The PDK used here is ASAP7 with modified .lib files: the timing, capacitance and power values were changed, while the .lef, .gds and wire RC files are unchanged. All results below are for the modified .lib, and differ from what the original PDK gives.

## src/rtl/serial_alu.sv

```systemverilog
// serial_alu: multi-cycle ALU that evaluates SLICE bits per clock, LSB first,
// carrying an internal carry/borrow chain between slices. It takes requests
// over a valid/ready handshake and returns the result and flags the same way.
// Optional feature: define ALU_OVF_FLAG_EN to compute the signed overflow flag;
// without it the ovf port is tied to 0.
module serial_alu #(
  parameter int WIDTH = 8,
  parameter int SLICE = 1
) (
  input  logic             clk,
  input  logic             rst_n,
  input  logic             in_valid,
  output logic             in_ready,
  input  logic [WIDTH-1:0] a,
  input  logic [WIDTH-1:0] b,
  input  logic             cin,
  input  logic [2:0]       alu_sel,
  output logic             out_valid,
  input  logic             out_ready,
  output logic [WIDTH-1:0] result,
  output logic             cout,
  output logic             zero,
  output logic             neg,
  output logic             ovf
);

  localparam int NSLICES = WIDTH / SLICE;
  localparam int CNT_W   = (NSLICES > 1) ? $clog2(NSLICES) : 1;

  localparam logic [CNT_W-1:0] CNT_LAST = CNT_W'(NSLICES - 1);
  localparam logic [CNT_W-1:0] CNT_ONE  = CNT_W'(1);

  localparam logic [1:0] ST_IDLE = 2'd0;
  localparam logic [1:0] ST_RUN  = 2'd1;
  localparam logic [1:0] ST_DONE = 2'd2;

  localparam logic [2:0] OP_AND  = 3'b000;
  localparam logic [2:0] OP_OR   = 3'b001;
  localparam logic [2:0] OP_XOR  = 3'b010;
  localparam logic [2:0] OP_ADD  = 3'b011;
  localparam logic [2:0] OP_SUB  = 3'b100;
  localparam logic [2:0] OP_PASA = 3'b101;
  localparam logic [2:0] OP_PASB = 3'b110;
  localparam logic [2:0] OP_NOTA = 3'b111;

  logic [1:0]       r_state;
  logic             r_inReady;
  logic [CNT_W-1:0] r_cnt;
  logic [WIDTH-1:0] r_a;
  logic [WIDTH-1:0] r_b;
  logic [2:0]       r_op;
  logic             r_carry;
  logic [WIDTH-1:0] r_acc;
  logic [WIDTH-1:0] r_result;
  logic             r_cout;
  logic             r_zero;
  logic             r_neg;

  logic             w_accept;
  logic             w_lastSlice;
  logic [SLICE-1:0] w_aSlice;
  logic [SLICE-1:0] w_bSlice;
  logic [SLICE:0]   w_sum;
  logic [SLICE:0]   w_diff;
  logic [SLICE-1:0] w_slice;
  logic             w_carryNext;
  logic [WIDTH-1:0] w_accNext;

  assign w_accept    = (r_state == ST_IDLE) && in_valid && r_inReady;
  assign w_lastSlice = (r_state == ST_RUN) && (r_cnt == CNT_LAST);
  assign w_aSlice    = r_a[SLICE-1:0];
  assign w_bSlice    = r_b[SLICE-1:0];
  assign w_sum       = {1'b0, w_aSlice} + {1'b0, w_bSlice} + {{SLICE{1'b0}}, r_carry};
  assign w_diff      = {1'b0, w_aSlice} - {1'b0, w_bSlice} - {{SLICE{1'b0}}, r_carry};

  // Evaluate the current slice; only ADD/SUB propagate a carry/borrow
  always_comb begin
    w_slice     = '0;
    w_carryNext = 1'b0;
    case (r_op)
      OP_AND:  w_slice = w_aSlice & w_bSlice;
      OP_OR:   w_slice = w_aSlice | w_bSlice;
      OP_XOR:  w_slice = w_aSlice ^ w_bSlice;
      OP_ADD: begin
        w_slice     = w_sum[SLICE-1:0];
        w_carryNext = w_sum[SLICE];
      end
      OP_SUB: begin
        w_slice     = w_diff[SLICE-1:0];
        w_carryNext = w_diff[SLICE];
      end
      OP_PASA: w_slice = w_aSlice;
      OP_PASB: w_slice = w_bSlice;
      OP_NOTA: w_slice = ~w_aSlice;
      default: w_slice = '0;
    endcase
  end

  // New slices enter at the top so the LSB slice ends up at bit 0 after N steps
  assign w_accNext = (r_acc >> SLICE) | (WIDTH'(w_slice) << (WIDTH - SLICE));

  // Sequencing: in_ready is registered so it rises one edge after reset release
  always_ff @(posedge clk or negedge rst_n) begin
    if (!rst_n) begin
      r_state   <= ST_IDLE;
      r_inReady <= 1'b0;
      r_cnt     <= '0;
    end else begin
      case (r_state)
        ST_IDLE: begin
          r_inReady <= 1'b1;
          r_cnt     <= '0;
          if (w_accept) begin
            r_state   <= ST_RUN;
            r_inReady <= 1'b0;
          end
        end
        ST_RUN: begin
          r_cnt <= r_cnt + CNT_ONE;
          if (w_lastSlice) begin
            r_state <= ST_DONE;
          end
        end
        ST_DONE: begin
          if (out_ready) begin
            r_state   <= ST_IDLE;
            r_inReady <= 1'b1;
          end
        end
        default: begin
          r_state   <= ST_IDLE;
          r_inReady <= 1'b0;
        end
      endcase
    end
  end

  // Operand shifters, carry chain and partial-result accumulator
  always_ff @(posedge clk or negedge rst_n) begin
    if (!rst_n) begin
      r_a     <= '0;
      r_b     <= '0;
      r_op    <= '0;
      r_carry <= 1'b0;
      r_acc   <= '0;
    end else if (w_accept) begin
      r_a     <= a;
      r_b     <= b;
      r_op    <= alu_sel;
      r_carry <= cin;
      r_acc   <= '0;
    end else if (r_state == ST_RUN) begin
      r_a     <= r_a >> SLICE;
      r_b     <= r_b >> SLICE;
      r_carry <= w_carryNext;
      r_acc   <= w_accNext;
    end
  end

  // Visible result and flags change only when the last slice completes
  always_ff @(posedge clk or negedge rst_n) begin
    if (!rst_n) begin
      r_result <= '0;
      r_cout   <= 1'b0;
      r_zero   <= 1'b0;
      r_neg    <= 1'b0;
    end else if (w_lastSlice) begin
      r_result <= w_accNext;
      r_cout   <= w_carryNext;
      r_zero   <= (w_accNext == '0);
      r_neg    <= w_accNext[WIDTH-1];
    end
  end

`ifdef ALU_OVF_FLAG_EN
  logic r_aMsb;
  logic r_bMsb;
  logic r_ovf;

  // Operand sign bits are kept aside because the shifters consume them
  always_ff @(posedge clk or negedge rst_n) begin
    if (!rst_n) begin
      r_aMsb <= 1'b0;
      r_bMsb <= 1'b0;
      r_ovf  <= 1'b0;
    end else begin
      if (w_accept) begin
        r_aMsb <= a[WIDTH-1];
        r_bMsb <= b[WIDTH-1];
      end
      if (w_lastSlice) begin
        case (r_op)
          OP_ADD:  r_ovf <= (r_aMsb == r_bMsb) && (w_accNext[WIDTH-1] != r_aMsb);
          OP_SUB:  r_ovf <= (r_aMsb != r_bMsb) && (w_accNext[WIDTH-1] != r_aMsb);
          default: r_ovf <= 1'b0;
        endcase
      end
    end
  end

  assign ovf = r_ovf;
`else
  assign ovf = 1'b0;
`endif

  assign in_ready  = r_inReady;
  assign out_valid = (r_state == ST_DONE);
  assign result    = r_result;
  assign cout      = r_cout;
  assign zero      = r_zero;
  assign neg       = r_neg;

endmodule

```

## config.mk

```make
export PLATFORM = asap7
export DESIGN_NAME = serial_alu
export DESIGN_NICKNAME = d
export VERILOG_FILES = /design/src/rtl/serial_alu.sv
export SDC_FILE = /design/constraint.sdc
export NUM_CORES = 1
export LEC_CHECK = 0
export BC_NLDM_LIB_FILES = /design/modified/asap7sc7p5t_AO_RVT_FF_nldm_211120.lib /design/modified/asap7sc7p5t_INVBUF_RVT_FF_nldm_220122.lib /design/modified/asap7sc7p5t_OA_RVT_FF_nldm_211120.lib /design/modified/asap7sc7p5t_SIMPLE_RVT_FF_nldm_211120.lib /design/modified/asap7sc7p5t_SEQ_RVT_FF_nldm_220123.lib
export BUFFER_PORTS_ARGS = -buffer_cell BUFx4_ASAP7_75t_R
export CORE_ASPECT_RATIO = 2
export CORE_MARGIN = 1.5
export CORE_UTILIZATION = 35
export CORNER = BC
export CTS_CLUSTER_DIAMETER = 10
export DETAILED_ROUTE_END_ITERATION = 7
export PLACE_DENSITY = 0.54
export SYNTH_ARGS = -nofsm -noshare
export SYNTH_HDL_FRONTEND = slang
export SYNTH_SLANG_ARGS = --single-unit
```

## constraint.sdc

```tcl
# times in ps, capacitances in fF
create_clock -name clk -period 260 [get_ports clk]
set_clock_uncertainty 15 [all_clocks]
set_input_delay 39 -clock clk [delete_from_list [all_inputs] [get_ports clk]]
set_output_delay 39 -clock clk [all_outputs]
set_load 2 [all_outputs]
```

## asap7_excerpts/config.mk

```make
# Some lines of asap7/config.mk
# A value set with ?= is a default, which the design's own settings replace.
export DONT_USE_CELLS          = *x1p*_ASAP7* *xp*_ASAP7*
export DONT_USE_CELLS          += SDF* ICG*
export MIN_ROUTING_LAYER       ?= M2
export MIN_CLK_ROUTING_LAYER   ?= M4
export MAX_ROUTING_LAYER       ?= M7
```

## asap7_excerpts/tech.lef

```lef
# Some lines of asap7/lef/asap7_tech_1x_201209.lef
LAYER M1
  TYPE ROUTING ;
  DIRECTION VERTICAL ;
  PITCH 0.036 ;
  WIDTH 0.018 ;
END M1
LAYER M2
  TYPE ROUTING ;
  DIRECTION HORIZONTAL ;
  WIDTH 0.018 ;
  PITCH 0.045 0.036 ;
END M2
LAYER M3
  TYPE ROUTING ;
  DIRECTION VERTICAL ;
  PITCH 0.036 ;
  WIDTH 0.018 ;
END M3
LAYER M4
  TYPE ROUTING ;
  DIRECTION HORIZONTAL ;
  PITCH 0.048 ;
  WIDTH 0.024 ;
END M4
LAYER M5
  TYPE ROUTING ;
  DIRECTION VERTICAL ;
  PITCH 0.048 ;
  WIDTH 0.024 ;
END M5
LAYER M6
  TYPE ROUTING ;
  DIRECTION HORIZONTAL ;
  PITCH 0.064 ;
  WIDTH 0.032 ;
END M6
LAYER M7
  TYPE ROUTING ;
  DIRECTION VERTICAL ;
  PITCH 0.064 ;
  WIDTH 0.032 ;
  TYPE ROUTING ;
  DIRECTION VERTICAL ;
END M7
# Some lines of asap7/lef/asap7sc7p5t_28_R_1x_220121a.lef
SITE asap7sc7p5t
  CLASS CORE ;
  SIZE 0.054 BY 0.270 ;
END asap7sc7p5t
```

## asap7_excerpts/setRC.tcl

```tcl
# Some lines of asap7/setRC.tcl
# kohm/um and fF/um, for estimates until the routed wires are extracted.
set_layer_rc -layer M2 -resistance 4.62311E-02 -capacitance 1.84542E-01
set_layer_rc -layer M3 -resistance 3.63251E-02 -capacitance 1.53955E-01
set_layer_rc -layer M4 -resistance 2.03083E-02 -capacitance 1.89434E-01
set_layer_rc -layer M5 -resistance 1.93005E-02 -capacitance 1.71593E-01
set_layer_rc -layer M6 -resistance 1.18619E-02 -capacitance 1.76146E-01
set_layer_rc -layer M7 -resistance 1.25311E-02 -capacitance 1.47030E-01
set_wire_rc -signal -resistance 3.23151E-02 -capacitance 1.73323E-01
set_wire_rc -clock -resistance 5.13971E-02 -capacitance 1.44549E-01
```

## asap7_excerpts/modified/cells.lib

```liberty
/* modified .lib: these are not the original PDK's values */
/* Excerpt of the modified library that the flow read. Cells: for some kinds of gate, the type with
   the most instances after synthesis of the first run. It also covers part of the worst setup path
   after synthesis of the first run. Some of that path's arcs have their delay table, with only the
   index points near the path's slews and loads. Of an arc's conditions, only those that set its
   delay on the path are kept. Further tables are examples, with their first few index points only.
   Units and nominal conditions, the same in each file, are given once. Everything else is left out.
   */
/* /design/modified/asap7sc7p5t_AO_RVT_FF_nldm_211120.lib (modified) */
library (asap7sc7p5t_AO_RVT_FF_nldm_211120) {
  delay_model : table_lookup;
  capacitive_load_unit (1,ff);
  leakage_power_unit : "1pW";
  time_unit : "1ps";
  voltage_unit : "1V";
  nom_voltage : 0.77;
  lu_table_template (delay_template_7x7_x1) {
    variable_1 : input_net_transition;
    variable_2 : total_output_net_capacitance;
  }
  power_lut_template (power_template_7x7_x1) {
    variable_1 : input_transition_time;
    variable_2 : total_output_net_capacitance;
  }
  cell (AO221x1_ASAP7_75t_R) {
    area : 0.1458;
    leakage_power () {
      value : 62.8836;
    }
    pin (Y) {
      direction : output;
      function : "(A1 * A2) + (B1 * B2) + (C)";
      timing () {
        related_pin : "A1";
        timing_sense : positive_unate;
        timing_type : combinational;
        cell_rise (delay_template_7x7_x1) {
          index_1 ("5, 10");
          index_2 ("0.72, 1.44, 2.88");
          values ( \
            "21.0891, 23.7955, 28.4464", \
            "22.5071, 25.2171, 29.8817" \
          );
        }
      }
      internal_power () {
        related_pin : "C";
        when : "(!A1 * !A2 * !B1 * !B2)";
        rise_power (power_template_7x7_x1) {
          index_1 ("5, 10");
          index_2 ("0.72, 1.44");
          values ( \
            "0.144931, 0.150737", \
            "0.14068, 0.146214" \
          );
        }
      }
    }
    pin (A1) {
      direction : input;
      capacitance : 0.760377;
    }
    pin (A2) {
      direction : input;
      capacitance : 0.710807;
    }
    pin (B1) {
      direction : input;
      capacitance : 0.827131;
    }
    pin (B2) {
      direction : input;
      capacitance : 0.7795;
    }
    pin (C) {
      direction : input;
      capacitance : 0.774897;
    }
  }
}
/* /design/modified/asap7sc7p5t_INVBUF_RVT_FF_nldm_220122.lib (modified) */
library (asap7sc7p5t_INVBUF_RVT_FF_nldm_211120) {
  lu_table_template (delay_template_7x7_x1) {
    variable_1 : input_net_transition;
    variable_2 : total_output_net_capacitance;
  }
  cell (BUFx2_ASAP7_75t_R) {
    area : 0.0729;
    leakage_power () {
      value : 42.6195;
    }
    pin (Y) {
      direction : output;
      function : "A";
    }
    pin (A) {
      direction : input;
      capacitance : 0.796318;
    }
  }
  cell (BUFx3_ASAP7_75t_R) {
    area : 0.08748;
    pin (Y) {
      direction : output;
      function : "A";
      timing () {
        related_pin : "A";
        timing_sense : positive_unate;
        timing_type : combinational;
        cell_fall (delay_template_7x7_x1) {
          index_1 ("40, 80");
          index_2 ("5.76, 11.52");
          values ( \
            "26.5492, 31.5544", \
            "33.4509, 38.5735" \
          );
        }
      }
    }
    pin (A) {
      direction : input;
      capacitance : 0.957048;
    }
  }
  cell (INVx1_ASAP7_75t_R) {
    area : 0.04374;
    leakage_power () {
      value : 20.222;
    }
    pin (Y) {
      direction : output;
      function : "!A";
    }
    pin (A) {
      direction : input;
      capacitance : 0.806785;
    }
  }
  cell (INVx2_ASAP7_75t_R) {
    area : 0.05832;
    pin (Y) {
      direction : output;
      function : "!A";
      timing () {
        related_pin : "A";
        timing_sense : negative_unate;
        timing_type : combinational;
        cell_fall (delay_template_7x7_x1) {
          index_1 ("40, 80");
          index_2 ("1.44, 2.88");
          values ( \
            "10.8483, 15.5322", \
            "13.4036, 19.6175" \
          );
        }
      }
    }
    pin (A) {
      direction : input;
      capacitance : 1.55813;
    }
  }
}
/* /design/modified/asap7sc7p5t_OA_RVT_FF_nldm_211120.lib (modified) */
library (asap7sc7p5t_OA_RVT_FF_nldm_211120) {
  lu_table_template (delay_template_7x7_x1) {
    variable_1 : input_net_transition;
    variable_2 : total_output_net_capacitance;
  }
  power_lut_template (power_template_7x7_x1) {
    variable_1 : input_transition_time;
    variable_2 : total_output_net_capacitance;
  }
  cell (OA21x2_ASAP7_75t_R) {
    area : 0.10206;
    leakage_power () {
      value : 87.6108;
    }
    pin (Y) {
      direction : output;
      function : "(A1 * B) + (A2 * B)";
      timing () {
        related_pin : "B";
        timing_sense : positive_unate;
        timing_type : combinational;
        when : "(A1 * !A2)";
        cell_rise (delay_template_7x7_x1) {
          index_1 ("10, 20");
          index_2 ("1.44, 2.88, 5.76");
          values ( \
            "19.5381, 22.4443, 27.4364", \
            "21.582, 24.4841, 29.4802" \
          );
        }
      }
      internal_power () {
        related_pin : "B";
        when : "(!A1 * A2)";
        rise_power (power_template_7x7_x1) {
          index_1 ("5, 10, 20");
          index_2 ("1.44, 2.88");
          values ( \
            "0.320595, 0.335431", \
            "0.311883, 0.325735", \
            "0.304861, 0.314773" \
          );
        }
      }
    }
    pin (A1) {
      direction : input;
      capacitance : 0.674009;
    }
    pin (A2) {
      direction : input;
      capacitance : 0.706854;
    }
    pin (B) {
      direction : input;
      capacitance : 0.69359;
    }
  }
}
/* /design/modified/asap7sc7p5t_SIMPLE_RVT_FF_nldm_211120.lib (modified) */
library (asap7sc7p5t_SIMPLE_RVT_FF_nldm_250407) {
  lu_table_template (delay_template_7x7) {
    variable_1 : input_net_transition;
    variable_2 : total_output_net_capacitance;
  }
  cell (AND2x2_ASAP7_75t_R) {
    area : 0.08748;
    cell_leakage_power : 55.7476;
    leakage_power () {
      value : 55.7476;
    }
    pin (Y) {
      direction : output;
      function : "(A * B)";
      timing () {
        related_pin : "A";
        timing_sense : positive_unate;
        timing_type : combinational;
        cell_rise (delay_template_7x7) {
          index_1 ("5, 10, 20");
          index_2 ("1.44, 2.88");
          values ( \
            "13.1938, 15.453", \
            "14.0745, 16.3315", \
            "15.6461, 17.9151" \
          );
        }
      }
    }
    pin (A) {
      direction : input;
      capacitance : 0.582493;
    }
    pin (B) {
      direction : input;
      capacitance : 0.594321;
    }
  }
  cell (NAND2x1_ASAP7_75t_R) {
    area : 0.08748;
    cell_leakage_power : 45.2741;
    leakage_power () {
      value : 45.2741;
    }
    pin (Y) {
      direction : output;
      function : "(!A) + (!B)";
      timing () {
        related_pin : "B";
        timing_sense : negative_unate;
        timing_type : combinational;
        cell_rise (delay_template_7x7) {
          index_1 ("10, 20");
          index_2 ("0.72, 1.44, 2.88, 5.76");
          values ( \
            "7.64779, 9.71806, 13.6124, 21.1969", \
            "9.84528, 12.5832, 16.9195, 24.518" \
          );
        }
      }
    }
    pin (A) {
      direction : input;
      capacitance : 1.56452;
    }
    pin (B) {
      direction : input;
      capacitance : 1.5668;
    }
  }
  cell (NOR2x1_ASAP7_75t_R) {
    area : 0.08748;
    cell_leakage_power : 17.8904;
    leakage_power () {
      value : 17.8904;
    }
    pin (Y) {
      direction : output;
      function : "(!A * !B)";
    }
    pin (A) {
      direction : input;
      capacitance : 1.43806;
    }
    pin (B) {
      direction : input;
      capacitance : 1.45753;
    }
  }
  cell (NOR2x2_ASAP7_75t_R) {
    area : 0.1458;
    pin (Y) {
      direction : output;
      function : "(!A * !B)";
      timing () {
        related_pin : "A";
        timing_sense : negative_unate;
        timing_type : combinational;
        cell_fall (delay_template_7x7) {
          index_1 ("40, 80");
          index_2 ("5.76, 11.52, 23.04");
          values ( \
            "26.6292, 36.5885, 53.3344", \
            "34.716, 47.7765, 68.3174" \
          );
        }
      }
    }
    pin (A) {
      direction : input;
      capacitance : 2.78297;
    }
    pin (B) {
      direction : input;
      capacitance : 2.93909;
    }
  }
  cell (OR3x1_ASAP7_75t_R) {
    area : 0.08748;
    cell_leakage_power : 30.5788;
    leakage_power () {
      value : 30.5788;
    }
    pin (Y) {
      direction : output;
      function : "(A) + (B) + (C)";
      timing () {
        related_pin : "A";
        timing_sense : positive_unate;
        timing_type : combinational;
        cell_rise (delay_template_7x7) {
          index_1 ("5, 10, 20");
          index_2 ("0.72, 1.44");
          values ( \
            "12.0825, 14.6", \
            "13.7846, 16.3052", \
            "16.1095, 18.6664" \
          );
        }
      }
    }
    pin (A) {
      direction : input;
      capacitance : 0.797508;
    }
    pin (B) {
      direction : input;
      capacitance : 0.748088;
    }
    pin (C) {
      direction : input;
      capacitance : 0.788447;
    }
  }
  cell (TIEHIx1_ASAP7_75t_R) {
    area : 0.04374;
    cell_leakage_power : 0.544853;
    leakage_power () {
      value : 0.544853;
    }
    pin (H) {
      direction : output;
      function : "1";
    }
  }
  cell (XOR2x2_ASAP7_75t_R) {
    area : 0.16038;
    cell_leakage_power : 93.0548;
    leakage_power () {
      value : 93.0548;
    }
    pin (Y) {
      direction : output;
      function : "(A * !B) + (!A * B)";
      timing () {
        related_pin : "A";
        timing_sense : non_unate;
        timing_type : combinational;
        cell_rise (delay_template_7x7) {
          index_1 ("5, 10, 20");
          index_2 ("1.44, 2.88, 5.76");
          values ( \
            "19.2461, 21.4001, 25.0668", \
            "20.4687, 22.6261, 26.2921", \
            "22.5949, 24.7541, 28.4223" \
          );
        }
      }
    }
    pin (A) {
      direction : input;
      capacitance : 1.33441;
    }
    pin (B) {
      direction : input;
      capacitance : 1.44953;
    }
  }
}
/* /design/modified/asap7sc7p5t_SEQ_RVT_FF_nldm_220123.lib (modified) */
library (asap7sc7p5t_SEQ_RVT_FF_nldm_220123) {
  lu_table_template (delay_template_7x7) {
    variable_1 : input_net_transition;
    variable_2 : total_output_net_capacitance;
  }
  power_lut_template (passive_power_template_7x1) {
    variable_1 : input_transition_time;
  }
  cell (DFFASRHQNx1_ASAP7_75t_R) {
    area : 0.37908;
    leakage_power () {
      value : 114.403;
    }
    pin (QN) {
      direction : output;
      function : "IQN";
      timing () {
        related_pin : "CLK";
        timing_sense : non_unate;
        timing_type : rising_edge;
        cell_rise (delay_template_7x7) {
          index_1 ("5, 10");
          index_2 ("5.76, 11.52, 23.04");
          values ( \
            "61.0219, 78.9666, 112.521", \
            "62.6852, 80.6702, 114.152" \
          );
        }
      }
    }
    pin (CLK) {
      direction : input;
      capacitance : 0.543404;
      internal_power () {
        when : "(!D * !RESETN * !SETN * !QN)";
        rise_power (passive_power_template_7x1) {
          index_1 ("5, 10");
          values ( \
            "0.43485, 0.428558" \
          );
        }
      }
    }
    pin (D) {
      direction : input;
      capacitance : 0.673303;
    }
    pin (RESETN) {
      direction : input;
      capacitance : 0.867142;
    }
    pin (SETN) {
      direction : input;
      capacitance : 1.25762;
    }
    ff (IQN,IQNN) {
      clear : "!SETN";
      clocked_on : "CLK";
      next_state : "!D";
      preset : "!RESETN";
    }
  }
}
```

The following results are with the modified .lib, not the original.
Cells and area after synthesis of the first run, for the excerpt's cell types
Cells by type: DFFASRHQNx1 (count 43, area 16.300 um2); INVx1 (count 32, area 1.400 um2); OA21x2 (count 18, area 1.837 um2); NOR2x1 (count 18, area 1.575 um2); AO221x1 (count 16, area 2.333 um2); NAND2x1 (count 14, area 1.225 um2); OR3x1 (count 11, area 0.962 um2); BUFx2 (count 9, area 0.656 um2); AND2x2 (count 5, area 0.437 um2); BUFx3 (count 4, area 0.350 um2); INVx2 (count 2, area 0.117 um2); XOR2x2 (count 1, area 0.160 um2); NOR2x2 (count 1, area 0.146 um2); TIEHIx1 (count 1, area 0.044 um2); types not in the excerpt (20) (count 46, area 5.380 um2); total (count 221, area 32.922 um2).

Worst setup path after synthesis of the first run, arc by arc
No wires, ideal clock.

Path type: reg2reg. Clock arrival at the launching flip-flop: 0.0 ps.

Arcs: DFFASRHQNx1 (timing arc CLK->QN, transitions rise->rise, input transition 0.0 ps, output load 6.29 fF, cell delay 61.0 ps); INVx2 (timing arc A->Y, transitions rise->fall, input transition 51.0 ps, output load 2.16 fF, cell delay 14.1 ps); NAND2x1 (timing arc B->Y, transitions fall->rise, input transition 18.4 ps, output load 5.33 fF, cell delay 22.8 ps); NOR2x2 (timing arc A->Y, transitions rise->fall, input transition 42.6 ps, output load 9.31 fF, cell delay 33.4 ps); BUFx3 (timing arc A->Y, transitions fall->fall, input transition 41.5 ps, output load 9.00 fF, cell delay 29.6 ps); NAND2x1 (timing arc B->Y, transitions fall->rise, input transition 19.2 ps, output load 0.69 fF, cell delay 9.6 ps); OA21x2 (timing arc B->Y, transitions rise->rise, input transition 16.4 ps, output load 0.67 fF, cell delay 19.3 ps).

Arrival: 189.9 ps. Required time: 228.9 ps. Slack: 39.0 ps.

The following results are with the modified .lib, not the original.
==> impl.org, run 1 <==
** Placement
- At the end of routability-driven placement, the weighted congestion stood at 0.506.
- IO Port Bufs :: 36
- Post-DP HPWL :: 472 µm

** Floorplan
- For this design the top-level I/O count stands at 38.
- Number of standard-cell rows in the floorplan :: 50
- Measured along the x axis, the die boundary spans 9.86 µm.
- Die span in y :: 16.7 µm
- Total die area :: 165 µm²
- Initial standard-cell utilization of the core :: 0.358
- Placeable core area :: 91.9 µm²

** Clocking
- Buffers inserted to repair hold after CTS numbered 22.
- In this run the deepest clock path goes through 2 buffers.
- Number of clock sinks :: 43
- TritonCTS buffer count :: 5
- Resized cells post-CTS :: 0
- Clk slew on worst S/H paths :: 21 ps
- Clock root buffer master :: BUFx4
- The clock reaches the later pin of the worst-skew pair after 47 ps.
- Clock tree from TritonCTS :: done
- Once the clock tree was built, the setup fixing pass inserted 0 buffers.
- The clock tree synthesis step divided the H-tree into 2 levels.

** Power and ir drop
- Of the total power, registers draw 0.414.
- Reported net switching power :: 0.598 mW
- Static leakage :: 11.2 nW
- Of the total power, the clock network draws 0.099.
- The design draws 1.56 mW.
- Internal power of the cells :: 0.964 mW
- Of the total power, the share spent switching nets is 0.383.
- Power density over cell area :: 36100 nW/µm²
- Of the total power, combinational logic draws 0.487.
- The worst-case IR drop observed on VDD is 6.09 mV.

** Synthesis
- Synth Area per Inst :: 0.149 µm²
- #FFs+latches synth :: 43
- Combined area of all synthesized cells :: 32.9 µm²
- For this run, the number of Yosys warnings is 1.
- After synthesis, the share of flip-flops with an asynchronous set or reset is 1.00.
- For this run, the leading register cell type out of synthesis is DFFASRHQNx1.
- Gate count of the mapped netlist :: 221
- The synthesized netlist contains 34 unique library cells.
- The share of the Yosys chip area taken by registers is 0.495.

** STA
- The final count of pins violating max slew is 0.
- Final critical-path share of the clock period :: 0.938
- Setup repair after global routing missed its margin :: no
- Slew @ Worst Pin :: 85.6 ps
- The worst pin sits at a relative slew slack of 0.733.
- Adding up every negative setup slack in the final design gives 0 ps.
- Endpoints failing setup :: 0
- Final Critical Period :: 244 ps
- The total count of hold-check failures in the final report is 0.
- For this run, the top clock speed supported by timing is 4100 MHz.
- On the final layout, the worst hold slack is 4.87 ps.

** Finish
- Final antenna diode count :: 0
- Fraction of layout instances using a drive strength above 1 :: 0.345
- After the last flow step, the layout net total stands at 348.
- Multi-input gate area :: 13.4 µm²
- The filler cells instantiated in the layout total 520.
- Area Growth Syn to Fin :: 31.5%
- Sequential cell area :: 16.3 µm²

** Global routing
- The via count of the first global-routing pass is 2302.
- Entering global routing, the biggest net connects 40 pins.
- The first global-routing pass estimated 1.09 mm of wire.
- Global routing finished with a remaining overflow of 0.
- Total routing resource utilization after global routing :: 0.0510

** Drt
- Detailed routing placed a total of 359 µm of wire on M3.
- M2 layer wirelength in the final routing :: 225 µm
- Via density per instance :: 5.46
- Uppermost metal layer occupied by signal nets :: M5
- Dividing the detail-routed wire length by the instance count gives 1.54 µm.
- After detailed routing, the number of remaining DRC violations is 0.
- Detailed routing inserted a total of 2320 vias.
- The first detailed-routing pass ran for 4 iterations.
- Total detailed-routing wirelength :: 655 µm
- The detail route stage leaves a number of antenna-violating nets equal to 0.
- The first routing iteration left 77 violations.
- M4 wire len :: 42 µm

** Setup path
- STA classifies the critical path endpoint as an output port.
- Critical path data arrival time :: 190 ps
- Largest stage delay, worst path :: 70 ps
- For the worst setup path, the data required time is 206 ps.
- In this run the worst path has a maximum fanout of 8.
- STA classifies the critical path startpoint as a flop.
- The critical path goes through INVx1 > AND2x2 > BUFx4.
- The slowest stage of the critical path belongs to the cell DFFASRHQNx1.
- The critical path is of the flop to output port type.

** Hold path
- The path class of the tightest hold or removal check is input port to flop.

** Run status
- Run status :: finished, final reports clean

** Job
- Maximum Capacitance Violations :: 0
## final timing paths
| kind | from | slack [ps] | end | depth (start not counted) |
|---|---|---|---|---|
| max in group asynchronous | rst_n | 172 | r_state[1]$_DFFE_PN0P_ | 4 |
| setup reg to reg | r_carry$_DFFE_PN0P_ | 27 | result[7]$_DFFE_PN0P_ | 5 |
| setup / recovery | r_state[1]$_DFFE_PN0P_ | 16 | out_valid | 3 |
| hold / removal | alu_sel[1] | 5 | r_op[1]$_DFFE_PN0P_ | 3 |
| min in group asynchronous | rst_n | 12 | r_acc[5]$_DFFE_PN0P_ | 3 |
| hold reg to reg | r_acc[2]$_DFFE_PN0P_ | 35 | r_acc[1]$_DFFE_PN0P_ | 1 |
## metrics by stage
stage,instances,setup WS [ps],instance area (µm²),utilization
after floorplan,263,39.0,34.8,-
after global placement,395,29.2,40.9,0.445
after detailed placement,395,29.0,40.9,0.445
after CTS,425,12.7,43.3,0.471
after global routing,425,7.32,43.3,0.471
final,425,16.1,43.3,0.471
## synthesized netlist by cell type (2+ instances only)
library cell	n	area share
AO21x1	12	0.032
OA31x2	2	0.013
OA21x2	18	0.056
DFFASRHQNx1	43	0.50
NAND2x1	14	0.037
OAI21x1	8	0.028
OR3x1	11	0.029
BUFx6f	2	0.0089
AND3x1	3	0.0080
INVx2	2	0.0035
AND4x1	2	0.0062
BUFx3	4	0.011
AOI21x1	3	0.011
AND2x2	5	0.013
INVx1	32	0.043
AO221x1	16	0.071
NOR2x1	18	0.048
BUFx2	9	0.020
OAI22x1	2	0.0089
## registers in the layout, indices dropped and copies added, names as in the netlist
| name | cells |
|---|---|
| in_ready | 1 |
| r_b | 8 |
| result | 8 |
| r_carry | 1 |
| r_cnt | 3 |
| cout | 1 |
| zero | 1 |
| r_state | 2 |
| r_acc | 7 |
| r_op | 3 |
| r_a | 8 |
## routing by layer
metal / GRT usage / vias up
M4: 0.0149 / 21
M6: 0 / 0
M7: 0 / -
M1: - / 907
M5: 0.0219 / 0
M2: 0.0954 / 1289
M3: 0.114 / 103
## final cells by class
class / count / share of cell area
clock buffers: 6 / 0.0145
multi-input cells: 125 / 0.309
inverters: 35 / 0.0367
flip-flops and latches: 43 / 0.376
tie cells: 44 / 0.0444
clock inverters: 2 / 0.00404
well taps: 100 / 0.0673
repair buffers: 70 / 0.147
## cell families after synthesis
| family | after synthesis | share of synthesized area |
|---|---|---|
| AO/OA/AOI/OAI | 66 | 0.243 |
| AND/OR/NAND/NOR | 58 | 0.159 |
| buffers and inverters | 51 | 0.0957 |
| flip-flops | 43 | 0.495 |
| other | 2 | 0.00266 |
| XOR/XNOR | 1 | 0.00487 |
## cell usage in the layout, fill, tap and decap left out
cell type	instances
BUFx5	1
NAND2x1	14
OA33x2	1
OR3x1	11
INVx2	2
AO32x1	1
DFFASRHQNx1	43
AND4x1	2
OA31x2	2
INVx3	2
OA22x2	1
AND3x1	3
OR4x1	1
AND2x2	5
TIEHIx1	43
BUFx4	41
TIELOx1	1
INVx5	1
OAI21x1	8
BUFx2	22
AOI221x1	1
AND5x1	1
AND4x2	1
XOR2x2	1
AOI22x1	1
NOR2x2	1
AO21x1	12
AO221x1	16
OR2x2	1
OA21x2	18
NOR2x1	18
OAI22x1	2
INVx1	32
BUFx3	11
BUFx6f	1
AOI21x1	3
## worst max-delay path, delay by kind of cell (launching register included)
kind / cells / cell delay, ps
buf+inv: 2 / 49
flops: 1 / 70
simple gates: 1 / 23
## power by group through the flow
stage	Sequential (mW)	Clock, mW	Combinational (mW)
after detailed placement	0.658	0	0.757
after CTS	0.648	0.159	0.766
after global placement	0.657	0	0.756
after global routing	0.657	0.165	0.793
after floorplan	0.617	0	0.681
final	0.647	0.154	0.761
Power figures use the tool's default switching activity.
==> run 2, diff against run 1 <==
--- a/config.mk
+++ b/config.mk
@@ -13,7 +13,7 @@
 export CORNER = BC
 export CTS_CLUSTER_DIAMETER = 10
 export DETAILED_ROUTE_END_ITERATION = 7
-export PLACE_DENSITY = 0.54
+export PLACE_DENSITY = 0.56
 export SYNTH_ARGS = -nofsm -noshare
 export SYNTH_HDL_FRONTEND = slang
 export SYNTH_SLANG_ARGS = --single-unit
==> constraint.sdc (replaced) <==
# times in ps, capacitances in fF
create_clock -name clk -period 220 [get_ports clk]
set_clock_uncertainty 15 [all_clocks]
set_input_delay 33 -clock clk [delete_from_list [all_inputs] [get_ports clk]]
set_output_delay 33 -clock clk [all_outputs]
set_load 2 [all_outputs]
The following results are with the modified .lib, not the original.
==> run 2 against run 1 <==
Sequential power is 14% higher. Count of clock-buffer cells in the layout stayed put. Routed wire length is 5.8% higher. Non-clock buffer count is 18 higher. Final area is 3.6% higher. Core utilization is 1.7 points higher. Final cell count is 4.0% higher. Total power is 22% higher. Setup slack worse by 12 ps. Via count is 3.8% higher. Sequential share of layout area is 1.3 points lower. Critical path type is now flop to flop. Highest routed layer unchanged.
==> impl.org, run 2 (synthesized netlist as in run 1, its figures left out) <==
** STA
- Worst slew slack as a fraction of its limit :: 0.734 (was 0.733)
- Number of hold violations in the final report :: 0 (unchanged)
- Setup repair after global routing missed its margin :: yes (was no)
- Based on the critical path, the design can be clocked at up to 4620 MHz.
- In the finished design, the share of the clock period the worst path needs comes to 0.983.
- Endpoints failing setup :: 0 (unchanged)
- Slew @ Worst Pin :: 85.3 ps (was 85.6 ps)
- Final Critical Period :: 216 ps
- The final count of pins violating max slew came to 0 (unchanged).

** Clocking
- TritonCTS buffer count :: 5 (unchanged)
- Clk slew on worst S/H paths :: 20 ps (was 21 ps)
- The number of H-tree branching levels is 2 (unchanged).
- The root buffer cell was BUFx4 (unchanged).
- Number of clock sinks :: 43 (unchanged)
- Later-pin clock latency in the skew report :: 46 ps (was 47 ps)
- The maximum count of clock buffers along a single path was 2 (unchanged).
- The clock tree from TritonCTS is done (unchanged).

** Finish
- Final antenna diode count :: 0 (unchanged)
- Highest-count cells in the layout ignoring fill and taps: DFFASRHQNx1, TIEHIx1, BUFx4 (unchanged).
- Post-route cell area :: 44.8 µm² (was 43.3 µm²)
- The signed area change from the synthesized netlist to the final layout is 36.2% (was 31.5%).
- Fraction of layout instances using a drive strength above 1 :: 0.380 (was 0.345)
- Total Nets Final :: 366 (was 348)

** Floorplan
- Number of standard-cell rows in the floorplan :: 50 (unchanged)
- The area of the core came to 91.9 µm² (unchanged).
- Total die area :: 165 µm² (unchanged)
- The width of the die is 9.86 µm (unchanged).
- The starting density of the core was 0.358 (unchanged).
- The boundary pin count is 38 (unchanged).
- Die span in y :: 16.7 µm (unchanged)

** Job
- Maximum Capacitance Violations :: 0 (unchanged)

** Placement
- Area of placed instances :: 41.9 µm² (was 40.9 µm²)
- Placer's final routability congestion estimate :: 0.494 (was 0.506)
- The total half-perimeter wirelength after legalization and detailed placement is 503 µm (was 472 µm).
- IO Port Bufs :: 36 (unchanged)

** Drt
- Remaining antenna violation count :: 0 (unchanged)
- Total vias in the final route :: 2407 (was 2320)
- The per-cell routed wire length is 1.57 µm (was 1.54 µm).
- The DRC violation count after routing is 0 (unchanged).
- Total detailed-routing wirelength :: 693 µm (was 655 µm)
- Initial drt markers :: 36 (was 77)
- The detailed-route vias per instance is 5.45 (was 5.46).
- The total iterations of the first detailed-routing run came to 4 (unchanged).

** Hold path
- Type of the tightest min-delay check :: input port to flop (unchanged)

** Setup path
- The count of buffer and inverter cells on the critical path was 1 (was 2).
- The data required time of the critical path was 237 ps (was 206 ps).
- Cell type of the slowest stage on the worst timing path :: DFFASRHQNx1 (unchanged)
- Cell-by-cell trace of the critical path :: BUFx6f > AND3x1 > AO21x1 > OA22x2 > AO221x1 > OA31x2 (was INVx1 > AND2x2 > BUFx4)
- The biggest cell delay along the critical path is 59 ps (was 70 ps).
- Critical path data arrival time :: 233 ps (was 190 ps)
- The kind of capture point of the worst setup path was a flop (was output port).
- Dominant delay contributor by cell family on the critical path :: compound AO/OA/AOI/OAI gates (was flip-flops)
- The critical path launch point type was a flop (unchanged).
- Path type of the worst setup path :: flop to flop (was flop to output port)
- The biggest fanout along the worst timing path is 3 (was 8).

** Power and ir drop
- The post-layout total power is 1.90 mW (was 1.56 mW).
- Static leakage :: 11.9 nW (was 11.2 nW)
- The maximum VDD drop was 6.13 mV (was 6.09 mV).
- The power per standard cell area was 42400 nW/µm² (was 36100 nW/µm²).

** Global routing
- The via count of the first global-routing pass came to 2366 (was 2302).
- Grt ovf :: 0 (unchanged)
- Maximum number of pins on one net before global-route repair :: 25 (was 40)
- Total routing resource utilization after global routing :: 0.0534 (was 0.0510)
- The first-pass GRT wire length is 1.13 mm (was 1.09 mm).

** Run status
- Run status: finished, final reports clean (unchanged).
==> run 2: cell count changes in the layout (fill, tap and decap cells not counted) <==
cell	delta
BUFx3	+12
BUFx5	-1
INVx5	-1
BUFx6f	+2
BUFx2	+5
NOR2x1	-1
NOR2x2	+1
==> run 2: through the flow <==
| stage | std cells | hold WS (ps) | setup TNS (ps) | utilization | setup slack [ps] |
|---|---|---|---|---|---|
| after floorplan | 263 | -0.425 | 0 | - | 0.248 |
| after global placement | 405 | 34.2 | 0 | 0.456 | 3.37 |
| after detailed placement | 405 | 34.8 | 0 | 0.456 | 0.220 |
| after CTS | 439 | 0.277 | 0 | 0.485 | 1.31 |
| after global routing | 442 | 0.601 | -1.10 | 0.488 | -1.10 |
| final | 442 | 2.95 | 0 | 0.488 | 3.65 |
==> run 2: per-layer routing <==
layer  track usage  routed length, µm
M3           0.119                386
M6               0                  0
M5          0.0217                 25
M7               0                  0
M2          0.0996                244
M4          0.0166                 36
==> run 2: tightest hold or removal path, delay by kind of cell <==
kind	cells	cell delay, ps
buffers and inverters	2	28
AOI/OAI and AO/OA	1	18
==> run 2: area by class of cell <==
cell class / count / area [µm²]
tie cells: 44 / 1.92
flip-flops and latches: 43 / 16.3
multi-input cells: 125 / 13.4
well taps: 100 / 2.92
repair buffers: 88 / 8.02
inverters: 35 / 1.59
clock buffers: 6 / 0.583
clock inverters: 1 / 0.0729
fillers: 514 / 47.0
==> run 2: power by group <==
part	leakage [nW]	total, mW	internal (mW)	switching (mW)
combinational	8.80	1.00	0.520	0.481
sequential	2.89	0.735	0.599	0.136
clock	0.238	0.163	0.0568	0.106
total	11.9	1.90	1.18	0.723
==> run 2: what timing repair did <==
| action | in CTS | in global routing |
|---|---|---|
| pin swaps | 0 | 2 |
| endpoints found under the hold margin | 64 | 4 |
| endpoints found under the setup margin | 3 | 3 |
| hold buffers | 24 | 2 |
| setup buffers | 3 | 1 |
| resized for setup | 0 | 1 |
==> run 2: worst paths after layout <==
| path | startpoint | end | slack, ps | depth (start not counted) |
|---|---|---|---|---|
| worst max-delay path | r_b[0]$_DFFE_PN0P_ | result[7]$_DFFE_PN0P_ | 4 | 6 |
| worst min-delay path | a[3] | r_a[3]$_DFFE_PN0P_ | 3 | 3 |
| worst max register to register | r_b[0]$_DFFE_PN0P_ | result[7]$_DFFE_PN0P_ | 4 | 6 |
| worst min register to register | r_acc[6]$_DFFE_PN0P_ | r_acc[5]$_DFFE_PN0P_ | 35 | 1 |
| max in group asynchronous | rst_n | r_a[7]$_DFFE_PN0P_ | 117 | 5 |
| min in group asynchronous | rst_n | result[0]$_DFFE_PN0P_ | 14 | 4 |
==> run 3, diff against run 2 <==
--- a/config.mk
+++ b/config.mk
@@ -11,6 +11,7 @@
 export CORE_MARGIN = 1.5
 export CORE_UTILIZATION = 35
 export CORNER = BC
+export CTS_BUF_LIST = BUFx8_ASAP7_75t_R
 export CTS_CLUSTER_DIAMETER = 10
 export DETAILED_ROUTE_END_ITERATION = 7
 export PLACE_DENSITY = 0.56
The following results are with the modified .lib, not the original.
==> run 3 against run 2 <==
Flip-flop and latch count unchanged. Core utilization shrank 0.11 points. Final area shrank 0.23%. Combinational power about the same. Setup slack improved by 0.85 ps. Maximum frequency increased by 0.39%. Global-route usage shrank 0.12 points. Clock power grew 27%.
==> impl.org, run 3 (synthesized netlist as in run 1, its figures left out) <==
** STA
- The transition at the pin with the smallest max-transition slack came to 112 ps (was 85.3 ps).
- The total setup violations reported at the end of the flow is 0 (unchanged).
- Number of hold violations in the final report :: 0 (unchanged)
- Maximum clock frequency :: 4640 MHz (was 4620 MHz)
- The worst hold slack after final layout was 2.67 ps (was 2.95 ps).
- Final setup slack of the worst path :: 4.50 ps (was 3.65 ps)
- The final period utilization is 0.980 (was 0.983).
- Final-report max-slew violation count :: 0 (unchanged)
- Final Critical Period :: 215 ps (was 216 ps)
- Worst slew slack as a fraction of its limit :: 0.651 (was 0.734)

** Floorplan
- Initial standard-cell utilization of the core :: 0.358 (unchanged)
- Die span in y :: 16.7 µm (unchanged)
- The area of the core came to 91.9 µm² (unchanged).
- Number of top-level design ports :: 38 (unchanged)
- Number of standard-cell rows in the floorplan :: 50 (unchanged)
- Total die area :: 165 µm² (unchanged)
- Die width :: 9.86 µm (unchanged)

** Clocking
- The maximum count of clock buffers along a single path was 2 (unchanged).
- Clk slew on worst S/H paths :: 14 ps (was 20 ps)
- TritonCTS buffer count :: 5 (unchanged)
- The clock tree from TritonCTS was done (unchanged).
- Number of clock sinks :: 43 (unchanged)
- Later-pin clock latency in the skew report :: 40 ps (was 46 ps)
- Number of levels in the clock H-tree :: 2 (unchanged)
- Clock root buffer master :: BUFx8 (was BUFx4)

** Placement
- The worst slack at placement was 0.220 ps (unchanged).
- The total half-perimeter wirelength after legalization and detailed placement is 503 µm (unchanged).
- Placer's final routability congestion estimate :: 0.494 (unchanged)
- The number of instances in the placed design came to 405 (unchanged).
- IO Port Bufs :: 36 (unchanged)
- The cell area after placement came to 41.9 µm² (unchanged).

** Finish
- The number of cells in the finished layout apart from fillers came to 436 (was 442).
- Total Nets Final :: 360 (was 366)
- The number of fillers in the final layout is 511 (was 514).
- Fin util :: 0.487 (was 0.488)
- The total inserted antenna cells is 0 (unchanged).
- Fraction of layout instances using a drive strength above 1 :: 0.366 (was 0.380)
- Highest-count cells in the layout ignoring fill and taps :: DFFASRHQNx1, TIEHIx1, BUFx4 (unchanged)
- Post-route cell area :: 44.7 µm² (was 44.8 µm²)
- Area Growth Syn to Fin :: 35.9% (was 36.2%)

** Run status
- Run status: finished, final reports clean (unchanged).

** Power and ir drop
- The switching power was 0.729 mW (was 0.723 mW).
- The power per standard cell area was 43500 nW/µm² (was 42400 nW/µm²).
- The total internal power is 1.22 mW (was 1.18 mW).
- The portion of total power attributed to the clock network came to 0.106 (was 0.086).
- Fraction of power consumed by sequential logic :: 0.380 (was 0.387)
- Static leakage :: 12.0 nW (was 11.9 nW)
- The fraction of power spent switching nets was 0.374 (was 0.381).
- The logic gate share of total power is 0.513 (was 0.527).
- The maximum VDD drop came to 6.83 mV (was 6.13 mV).

** Setup path
- Category of the worst setup path capture point :: flop (unchanged)
- The data required time of the critical path was 230 ps (was 237 ps).
- The arrival time of data at the critical path endpoint came to 225 ps (was 233 ps).
- Path type of the worst setup path :: flop to flop (unchanged)
- Maximum fanout along the worst path :: 7 (was 3)
- Type of origin of the critical path :: flop (unchanged)

** Global routing
- Grt ovf :: 0 (unchanged)
- Vias in the first global route :: 2318 (was 2366)
- The pin count of the biggest net entering global routing is 44 (was 25).
- The global router's overall resource usage came to 0.0522 (was 0.0534).
- The first-pass GRT wire length came to 1.11 mm (was 1.13 mm).

** Drt
- Routed len/inst :: 1.56 µm (was 1.57 µm)
- Post-detailed-route DRC marker count :: 0 (unchanged)
- Via density per instance :: 5.45 (about the same)
- Total detailed-routing wirelength :: 678 µm (was 693 µm)
- Pre-Repair DR Iteration Count :: 3 (was 4)
- The number of routed nets with antenna violations is 0 (unchanged).
- The total number of vias came to 2378 (was 2407).
- The number of violations reported at the end of detailed-routing iteration 0 is 60 (was 36).

** Hold path
- Type of the tightest min-delay check :: input port to flop (unchanged)

** Job
- Maximum Capacitance Violations :: 0 (unchanged)
==> run 3: cell count changes in the layout (fill, tap and decap cells not counted), sizes merged <==
cell  delta
BUF      -7
INV      +1
==> run 3: metrics by stage <==
| stage | power, mW | TNS (ps) |
|---|---|---|
| floorplan | 1.53 | 0 |
| global placement | 1.72 | 0 |
| detailed placement | 1.72 | 0 |
| CTS | 1.95 | 0 |
| global route | 2.01 | -0.0531 |
| finish | 1.95 | 0 |
==> run 3: worst paths after layout <==
path / from / end / slack [ps] / depth (start not counted)
max in group asynchronous: rst_n / r_acc[5]$_DFFE_PN0P_ / 145 / 3
hold reg to reg: r_acc[3]$_DFFE_PN0P_ / r_acc[2]$_DFFE_PN0P_ / 36 / 1
hold / removal: out_ready / r_state[1]$_DFFE_PN0P_ / 3 / 3
min in group asynchronous: rst_n / r_op[0]$_DFFE_PN0P_ / 10 / 3
setup / recovery: r_a[0]$_DFFE_PN0P_ / result[7]$_DFFE_PN0P_ / 5 / 4
setup reg to reg: r_a[0]$_DFFE_PN0P_ / result[7]$_DFFE_PN0P_ / 5 / 4
==> run 3: area by class of cell <==
cell class / count / area [µm²] / share of cell area
Sequential cell: 43 / 16.3 / 0.364
Multi-Input combinational cell: 125 / 13.4 / 0.300
Timing Repair Buffer: 82 / 7.58 / 0.169
Tap cell: 100 / 2.92 / 0.0652
Tie cell: 44 / 1.92 / 0.0430
Inverter: 35 / 1.59 / 0.0355
Clock buffer: 5 / 0.875 / 0.0196
Clock inverter: 2 / 0.117 / 0.00261
==> run 3: routing by layer <==
| metal | up-vias | track usage | wire length [µm] |
|---|---|---|---|
| M1 | 930 | - | - |
| M2 | 1347 | 0.0976 | 238 |
| M3 | 78 | 0.115 | 370 |
| M4 | 23 | 0.0183 | 42 |
| M5 | 0 | 0.0207 | 25 |
| M6 | 0 | 0 | 0 |
| M7 | - | 0 | 0 |
==> run 3: power groups by stage <==
stage | logic (mW) | registers, mW | clock network [mW]
CTS | 0.992 | 0.743 | 0.212
floorplan | 0.805 | 0.729 | 0
finish | 1.00 | 0.741 | 0.207
global placement | 0.958 | 0.759 | 0
global route | 1.04 | 0.751 | 0.219
detailed placement | 0.961 | 0.762 | 0
==> run 3: worst max-delay path, stage by stage (launching register included) <==
cell and delay (ps):
DFFASRHQNx1 69, INVx1 27, OA33x2 44, AOI21x1 16, OA31x2 28
==> run 3: what timing repair did <==
action | CTS | global route
setup endpoints to repair | 3 | 2
pin swaps | 0 | 2
setup buffers | 3 | 1
resized for setup | 0 | 1
hold buffers | 18 | 2
hold endpoints to repair | 60 | 3
